$ cat config.mk
export PLATFORM = asap7
export DESIGN_NAME = reg_wb_scoreboard
export DESIGN_NICKNAME = d
export VERILOG_FILES = /design/src/rtl/reg_wb_scoreboard.sv
export SDC_FILE = /design/constraint.sdc
export NUM_CORES = 1
export LEC_CHECK = 0
export ABC_AREA = 0
export BUFFER_PORTS_ARGS = -buffer_cell BUFx2_ASAP7_75t_R
export CAP_MARGIN = 25
export CORE_ASPECT_RATIO = 0.9
export CORE_MARGIN = 1
export CORE_UTILIZATION = 55
export CORNER = BC
export CTS_CLUSTER_DIAMETER = 10
export DETAILED_ROUTE_END_ITERATION = 8
export GPL_ROUTABILITY_DRIVEN = 0
export PLACE_DENSITY_LB_ADDON = 0.25
export SLEW_MARGIN = 40
export SYNTH_ARGS = -nofsm -noshare
export SYNTH_HDL_FRONTEND = slang
export SYNTH_SLANG_ARGS = --single-unit
$ cat constraint.sdc
# times in ps, capacitances in fF
create_clock -name i_clk -period 490 [get_ports i_clk]
set_input_delay 49 -clock i_clk [delete_from_list [all_inputs] [get_ports i_clk]]
set_output_delay 49 -clock i_clk [all_outputs]
set_load 0.5 [all_outputs]
$ cat src/rtl/reg_wb_scoreboard.sv
// Pending-write scoreboard for the MIPS register file: decode issues destinations,
// writeback retires them, and rs/rt queries report outstanding writes for hazard stalls.
module reg_wb_scoreboard #(
  parameter int CNT_W = 2,
  parameter int TOT_W = 8
) (
  input  logic             i_clk,
  input  logic             i_reset,
  input  logic             i_flush,
  input  logic             i_issue_en,
  input  logic [4:0]       i_issue_addr,
  output logic             o_issue_ready,
  input  logic             i_wb_en,
  input  logic [4:0]       i_wb_addr,
  output logic             o_wb_err,
  input  logic [4:0]       i_rs_addr,
  input  logic [4:0]       i_rt_addr,
  output logic             o_rs_busy,
  output logic             o_rt_busy,
  output logic             o_stall,
  output logic [TOT_W-1:0] o_pend_total
);

  localparam logic [CNT_W-1:0] CNT_MAX  = {CNT_W{1'b1}};
  localparam logic [CNT_W-1:0] CNT_ZERO = {CNT_W{1'b0}};
  localparam logic [CNT_W-1:0] CNT_ONE  = {{(CNT_W-1){1'b0}}, 1'b1};
  localparam logic [TOT_W-1:0] TOT_ONE  = {{(TOT_W-1){1'b0}}, 1'b1};

  logic [CNT_W-1:0] r_cnt [1:31];
  logic [TOT_W-1:0] r_pend_total;
  logic             r_wb_err;

  logic [CNT_W-1:0] w_issue_cnt;
  logic [CNT_W-1:0] w_wb_cnt;
  logic [CNT_W-1:0] w_rs_cnt;
  logic [CNT_W-1:0] w_rt_cnt;
  logic             w_issue_inc;
  logic             w_wb_valid;
  logic             w_wb_dec;
  logic             w_wb_under;

  // Register 0 has no counter; it always reads as zero pending.
  function automatic logic [CNT_W-1:0] cnt_of(input logic [4:0] addr,
                                              input logic [CNT_W-1:0] cnt [1:31]);
    logic [CNT_W-1:0] val;
    if (addr == 5'd0) begin
      val = CNT_ZERO;
    end else begin
      val = cnt[addr];
    end
    return val;
  endfunction

  // Counter lookups, acceptance decode and query outputs.
  always_comb begin
    w_issue_cnt   = cnt_of(i_issue_addr, r_cnt);
    w_wb_cnt      = cnt_of(i_wb_addr, r_cnt);
    w_rs_cnt      = cnt_of(i_rs_addr, r_cnt);
    w_rt_cnt      = cnt_of(i_rt_addr, r_cnt);
    o_issue_ready = !((i_issue_addr != 5'd0) && (w_issue_cnt == CNT_MAX));
    w_issue_inc   = i_issue_en && o_issue_ready && (i_issue_addr != 5'd0);
    w_wb_valid    = i_wb_en && (i_wb_addr != 5'd0);
    w_wb_dec      = w_wb_valid && (w_wb_cnt != CNT_ZERO);
    w_wb_under    = w_wb_valid && (w_wb_cnt == CNT_ZERO);
    o_rs_busy     = (w_rs_cnt != CNT_ZERO);
    o_rt_busy     = (w_rt_cnt != CNT_ZERO);
    o_stall       = o_rs_busy || o_rt_busy;
  end

  // Counter, total and error state; flush squashes any same-cycle issue/wb.
  always_ff @(posedge i_clk or negedge i_reset) begin
    if (!i_reset) begin
      for (int i = 1; i < 32; i++) begin
        r_cnt[i] <= CNT_ZERO;
      end
      r_pend_total <= {TOT_W{1'b0}};
      r_wb_err     <= 1'b0;
    end else if (i_flush) begin
      for (int i = 1; i < 32; i++) begin
        r_cnt[i] <= CNT_ZERO;
      end
      r_pend_total <= {TOT_W{1'b0}};
      r_wb_err     <= 1'b0;
    end else begin
      for (int i = 1; i < 32; i++) begin
        if (w_issue_inc && (i_issue_addr == 5'(i)) && !(w_wb_dec && (i_wb_addr == 5'(i)))) begin
          r_cnt[i] <= r_cnt[i] + CNT_ONE;
        end else if (w_wb_dec && (i_wb_addr == 5'(i)) && !(w_issue_inc && (i_issue_addr == 5'(i)))) begin
          r_cnt[i] <= r_cnt[i] - CNT_ONE;
        end else begin
          r_cnt[i] <= r_cnt[i];
        end
      end
      if (w_issue_inc && !w_wb_dec) begin
        r_pend_total <= r_pend_total + TOT_ONE;
      end else if (w_wb_dec && !w_issue_inc) begin
        r_pend_total <= r_pend_total - TOT_ONE;
      end else begin
        r_pend_total <= r_pend_total;
      end
      r_wb_err <= w_wb_under;
    end
  end

  assign o_wb_err     = r_wb_err;
  assign o_pend_total = r_pend_total;

endmodule

==> results of run 1 <==
==> layout make-up <==
class / instances / area share, %
well taps: 94 / 2.55
repair buffers: 47 / 3.76
inverters: 59 / 2.46
tie cells: 71 / 2.89
multi-input cells: 613 / 61.8
clock buffers: 11 / 1.09
clock inverters: 5 / 0.367
flip-flops and latches: 71 / 25.1
==> worst max path at each step <==
stage                     from                           to  slack (ps)  cells past startpoint
2_1_floorplan  i_issue_addr[1]         r_cnt[2]$_DFFE_PN0P_         185                     13
3_3_place_gp      i_wb_addr[0]  o_pend_total[6]$_DFFE_PN0P_         101                     10
3_5_place_dp      i_wb_addr[0]  o_pend_total[6]$_DFFE_PN0P_          98                     10
4_1_cts           i_wb_addr[0]  o_pend_total[6]$_DFFE_PN0P_         150                     10
5_1_grt           i_wb_addr[0]  o_pend_total[6]$_DFFE_PN0P_         138                     10
6_report          i_wb_addr[0]  o_pend_total[6]$_DFFE_PN0P_         138                     10
==> routing by layer <==
metal | global-route usage (%) | wire, µm | up-vias
M7 | 0 | 0 | -
M4 | 3.73 | 401 | 70
M3 | 24.3 | 1230 | 814
M6 | 0 | 0 | 0
M5 | 3.17 | 67 | 0
M1 | - | - | 2914
M2 | 31.9 | 906 | 4577
==> cell families (layout without fill, tap and decap cells) <==
logic type / after synthesis / after routing / share of synthesized area (%)
DFF: 71 / 71 / 26.7
AOI/OAI and AO/OA: 202 / 202 / 23.6
and+or+nand+nor: 343 / 343 / 31.5
buffers and inverters: 107 / 122 / 7.34
other: 1 / 71 / 0.0434
xor gates and xnor gates: 67 / 67 / 10.7
adders and majority gates: 1 / 1 / 0.130
==> placed cells by master (no fill, tap or decap), types with 8 or more instances in the layout <==
cell | Yosys | final
NOR2x1 | 74 | 74
DFFASRHQNx1 | 71 | 71
TIEHIx1 | 1 | 71
OA211x2 | 65 | 65
AND3x1 | 58 | 58
INVx1 | 56 | 56
AND2x2 | 56 | 56
XNOR2x2 | 46 | 46
OA21x2 | 41 | 41
NAND2x1 | 39 | 39
BUFx2 | 26 | 38
OR4x1 | 37 | 37
OR3x1 | 29 | 29
AO21x1 | 28 | 28
AND4x1 | 18 | 18
XOR2x2 | 17 | 17
OR2x2 | 16 | 16
AOI21x1 | 11 | 11
OAI21x1 | 11 | 11
AOI211x1 | 11 | 11
BUFx4 | 0 | 9
AND2x4 | 8 | 8
BUFx3 | 8 | 8
==> power by group <==
part / internal [mW] / switching (mW)
logic: 0.0790 / 0.0959
clock network: 0.0611 / 0.0831
registers: 0.132 / 0.0115
==> state kept, by name (all words and copies together), names as in the netlist <==
| name | cells |
|---|---|
| o_pend_total | 8 |
| r_cnt | 62 |
| o_wb_err | 1 |
==> through the flow <==
stage / hold WS [ps] / worst slack, ps
2_1_floorplan: 32.1 / 185
3_3_place_gp: 46.6 / 101
3_5_place_dp: 48.6 / 98.2
4_1_cts: 7.62 / 150
5_1_grt: 5.30 / 138
6_report: 7.16 / 138
==> repair_timing <==
action                                 4_1_cts  5_1_grt
hold buffers                                 1        0
endpoints found under the hold margin        9        0
resized for setup                            0        0
==> results, run 1 <==
- The flow ran to the end, and the final reports show no timing, DRC or antenna violations.
- The worst register-to-register path has a setup slack of 143 ps.
- Cells fill 59.6% of the core in the end.
- The setup path with the least slack is of type in2reg.
- The multi-input gate area in the final layout is 66.4 µm².
- The data required time at the worst endpoint is around 530 ps.
- Summing all placed instances gives a cell area of ~110 µm².
- For this run, the total global-route usage over all layers was measured as between 10% and 20%.
- The final critical path takes up 71.9% of the cycle.
- The power consumption is 0.462 mW.
- The average instance area after synthesis is 0.127 µm².
- The endpoint identified for the worst register-to-register timing path is r_cnt[1]$_DFFE_PN0P_.
- Buffers placed on the I/O ports in this run total 37.
- After synthesis, the cell types taking the most area are DFFASRHQNx1, OA211x2, XNOR2x2.
- The TritonCTS buffer count is 9.
- Sorting the synthesized cells by how often they occur yields NOR2x1, DFFASRHQNx1, OA211x2.
- From bottom edge to top edge, the die measures roughly 15 µm.
- Cells with a size suffix above 1 make up 37.6% of the layout.
- The element type at the critical path end is a register.
- The biggest area contributor in the post-synthesis netlist is DFFASRHQNx1.
- TritonCTS built the clock tree.
- The die covers ~240 µm².
- The total number of clock tree sinks is 71.
- In the routed design, unresolved DRC markers number 0.
- The cell with the most instances on the worst path is AO221x1.
- The worst-case clock buffer depth is 2.
- Counting cells, the worst reg-to-reg path comes to 10.
- The detailed-routing iteration count for the pre-antenna-repair pass is 4.
- The flop and latch count out of synthesis is 71.
- Counting tap cells, the placed design contains a total of 954 instances.
- The worst clock skew on the final layout is 3.71 ps.
- The kind of cell adding the most delay to the critical path is compound AO/OA/AOI/OAI gates.
- The yosys synthesis warning count is 1.
- The sum of buffers and inverters on the critical path is 2.
- Sequential elements use between 20% and 30% of the synthesized area.
- The post-detailed-routing wire length is 2610 µm.
- The detail-routed net length per standard cell is 2.68 µm.
- The highest achievable clock rate is about 2800 MHz.
- The initial detailed-routing violation count is approximately 280.
- The floorplan has 47 rows.
- The most frequent cell after synthesis is NOR2x1.
- The pin count of the biggest net entering global routing is 39.
- The area growth from synthesis to layout is 6.60%.
- The via count of the first global-routing pass is just over 7,000.
- The number of endpoints with negative hold slack in the final report is 0.
- The max-slew violation count is 0.
- For this run, asynchronously set or reset flops after synthesis account for 100%.
- The total number of vias is ~8,400.
- STA classifies the critical path startpoint as an input port.
- For the finished layout, the period the worst path requires is 352 ps.
- In this run the worst path has a maximum fanout of 22.
- The mapped netlist covers 101 µm².
- The tool flagged a number of max-cap violations equal to 0.
- Once detail routing completed, the nets flagged for antenna violations numbered 0.
- The initial utilization of the core area, before any placement, comes to between 50% and 60%.
- For this run, the leading register cell type out of synthesis is DFFASRHQNx1.
- The number of different library cells in the post-synthesis netlist is 42.
- The final setup violation count is 0.
- The highest-delay cell along the critical path is INVx1.
- The first global-routing pass estimated 3920 µm of wire.
- Traced cell by cell, the critical path runs through BUFx2, INVx1, AND2x2, AO221x1, AO221x1, OA211x2, OR4x1, AO32x1, XNOR2x1, AO22x2.
- The finished cells cover 107 µm².
- The post-synthesis cell count is 792.
- Setup repair after global routing left no endpoint under its margin.
- The H-tree depth reported by CTS is 3.
- For this run, the number of standard cells in the final layout without fillers is a little under 1,000.
- The clock-pin slew on the worst setup and hold paths is between 15 and 20 ps.
- The post-layout net count is 897.
- The core footprint is 180 µm².
- For the pin with the worst max-slew slack, the measured transition is about 180 ps.
- The largest single stage delay on the critical path is between 50 and 60 ps.
- The boundary pin count is 38.
- The number of setup buffers added after CTS is 0.
- The filler cells instantiated in the layout total 990.
- The startpoint identified for the worst register-to-register timing path is r_cnt[52]$_DFFE_PN0P_.
- The type of the tightest min-delay check is in2async.
- The worst endpoint data arrival time is ~390 ps.
- Using the TritonRoute via totals, the vias-per-cell ratio works out to 8.63.
- Summed over its instances, the top area cell type makes up 26.7% of the synthesized netlist area.
- Summed over all cells, the static leakage comes to ~63 nW.
- The relative slew slack is around 45%.
- The number of diodes added for antenna fixing is 0.
- VDD sags by at most 0.00166 V.
- The cell sitting at the root of the clock tree is a BUFx4.
- The HPWL after detailed placement is 1900 µm.
- The die boundary width is 16.3 µm.
- For this design the ratio of total power to cell area is 4310 nW/µm².
- After routing, the total negative slack on setup checks comes to 0 ps.
- The later pin in the worst-skew pair is clocked with a latency of 49 ps.
- Registers take around 27 µm².
- For this run the aggregate overflow at the end of global routing stands at 0.
No activity file was read; power rests on OpenSTA's default activity.
==> run 2, diff against run 1 <==
==> constraint.sdc (replaced) <==
# times in ps, capacitances in fF
create_clock -name i_clk -period 360 [get_ports i_clk]
set_input_delay 36 -clock i_clk [delete_from_list [all_inputs] [get_ports i_clk]]
set_output_delay 36 -clock i_clk [all_outputs]
set_load 0.5 [all_outputs]
==> run 2 against run 1 <==
Clock-buffer cell count is 1 higher. Sequential power is 36% higher. Critical path depth is 1 lower. Wire length is 1.7% higher. Global-route usage is 0.20 points higher. Via count is 1.3% higher. Cell count is 1.1% higher. Final area is 1.2% higher. Clock power is 53% higher. Combinational power is 38% higher. Die area stayed put. Flip-flop and latch count stayed put. Critical endpoint unchanged. Largest power group unchanged. Highest routed layer unchanged.
==> results, run 2 (synthesis results as in run 1) <==
- The number of antenna diodes in the final layout is 0.
- The detailed placer's ending HPWL is about 2000 µm.
- Counting tap cells, the placed design contains a total of 964 instances.
- The clock reaches the later pin of the worst-skew pair after 49 ps.
- The final core utilization is 60.3%.
- Setup repair after global routing left no endpoint under its margin.
- The detail-routed net length per standard cell is 2.70 µm.
- The longest clock path from root to sink contains 2 buffers.
- Data arrives at the worst endpoint at 366 ps.
- The power consumption is 0.657 mW.
- The first global-routing pass estimated 3980 µm of wire.
- The via count of the first global-routing pass is ~7,300.
- The detailed-routing iteration count for the pre-antenna-repair pass is 6.
- The actual transition at the worst max-transition pin is 121 ps.
- The flip-flop count of the largest register after layout is 62.
- The boundary pin count is 38.
- The worst setup path is launched from a register.
- The worst setup path is captured at a register.
- The register area is 26.9 µm².
- The number of setup buffers added after CTS is 0.
- After global routing the overflow that remains totals 0.
- Max-cap violations in this run came to 0.
- The quantity of gates resized following cts is 0.
- In this run, the number of DRC markers left after iteration 0 of detailed routing was 247.
- The highest net fanout along the worst path is 19.
- Global routing used 13.1% of the available tracks across all layers.
- Setup violations remaining at the end of the flow were counted as 0.
- After detailed routing, the total wire length is 2650 µm.
- The area growth from synthesis to layout is 7.93%.
- The vertical die dimension is 14.8 µm.
- The initialized floorplan defines 47 standard-cell rows.
- For the final database, setup skew stands at 3.21 ps.
- The DRC violation count after routing is 0.
- The relative slew slack is roughly 62%.
- The worst IR drop on VDD is about 0.0025 V.
- The number of buffers inserted by port buffering is 37.
- The die is 16.3 µm wide.
- The total number of vias is 8,487.
- The filler cell count in the final layout is 976.
- TritonCTS created 9 clock buffers.
- The highest achievable clock rate is 3020 MHz.
- The class of the most critical setup path is reg2reg.
- The pin count of the biggest net entering global routing is 38.
- Hold timing on the final database bottoms out at a slack of 7.89 ps.
- The full die area is between 200 and 250 µm².
- Of the available clock period, the critical path in the final layout requires approximately nine tenths.
- The ratio of routed vias to standard cells is 8.64.
- The smallest clock period supported by the final layout is computed as 331 ps.
- Leaving out fill and tap cells, the most frequent cell in the layout is NOR2x1.
- The type of the tightest min-delay check is in2async.
- The power density over the cells is 6050 nW/µm².
- The H-tree was split into 3 levels.
- The post-route netlist has approximately two fifths of its cells at a drive strength greater than 1.
- The data required time at the worst endpoint is between 300 and 400 ps.
- The initial utilization of the core area, before any placement, comes to 55.9%.
- After clock tree synthesis, the clock-pin slew on the worst setup and hold paths is 19 ps.
- The final standard cell count with taps included and fillers excluded is 982.
- In this run the standard cell core region covers 180 µm².
- The multi-input combinational cells in the finished layout cover a total of 66.4 µm².
- The total number of clock tree sinks is 71.
- The detail route stage leaves a number of antenna-violating nets equal to 0.
- The number of endpoints with negative hold slack in the final report is 0.
- The post-layout net count is 908.
- The run finished with clean final reports.
- The register with the highest flop count is r_cnt.
- The CTS tree is done.
- Leaving out fill and tap cells, the most frequent cells in the layout are NOR2x1, DFFASRHQNx1, TIEHIx1, OA211x2, AND3x1.
- The max-slew violation count is 0.
- The setup TNS is 0 ps.
- The cell leakage power is 64.6 nW.
- The clock root buffer master is BUFx4.
## run 2: cell types whose count changed in the layout (fill, tap and decap cells not counted), moves of 2 or more
cell / delta
BUFx12: +2
BUFx3: +7
BUFx6f: +3
INVx4: -2
## run 2: critical path: stages, from the launching register on
cell and delay, ps:
DFFASRHQNx1 64, AND3x1 27, AOI21x1 7, AO221x1 28, OR4x1 32, OA211x2 51
OR4x1 41, AO32x1 32, XNOR2x1 10, AO22x2 17
## run 2: per-layer routing
layer	global-route usage (%)	wire [µm]	vias up
M7	0	0	-
M6	0	0	0
M5	2.27	49	0
M4	3.50	403	61
M3	25.7	1270	853
M2	32.2	929	4635
M1	-	-	2938
## run 2: per-stage QoR
step / setup WS, ps / area, µm²
2_1_floorplan: 68.0 / 104
3_3_place_gp: 21.0 / 106
3_5_place_dp: 20.5 / 107
4_1_cts: 35.6 / 109
5_1_grt: 25.0 / 109
6_report: 29.1 / 109
## run 2: worst paths after layout
kind	to	depth (start not counted)	slack (ps)	startpoint
setup / recovery	o_pend_total[6]$_DFFE_PN0P_	9	29	r_cnt[28]$_DFFE_PN0P_
hold / removal	r_cnt[58]$_DFFE_PN0P_	3	8	i_reset
setup reg to reg	o_pend_total[6]$_DFFE_PN0P_	9	29	r_cnt[28]$_DFFE_PN0P_
hold reg to reg	o_pend_total[7]$_DFFE_PN0P_	2	48	o_pend_total[7]$_DFFE_PN0P_
max in group asynchronous	r_cnt[7]$_DFFE_PN0P_	3	326	i_reset
min in group i_clk	o_wb_err$_DFF_PN0_	4	13	i_wb_en
## run 2: timing repair
item | CTS | global route
hold buffers | 2 | 0
setup endpoints to repair | 0 | 0
endpoints found under the hold margin | 8 | 0
## run 2: power by group
part           switching [mW]  internal, mW
clock network           0.114         0.107
logic                   0.131         0.111
registers              0.0155         0.179
## run 2: final cells by class
type	count	area share (%)
Clock buffer	12	1.34
Clock inverter	4	0.295
Inverter	59	2.43
Multi-Input combinational cell	613	61.1
Sequential cell	71	24.8
Tap cell	94	2.52
Tie cell	71	2.86
Timing Repair Buffer	58	4.75
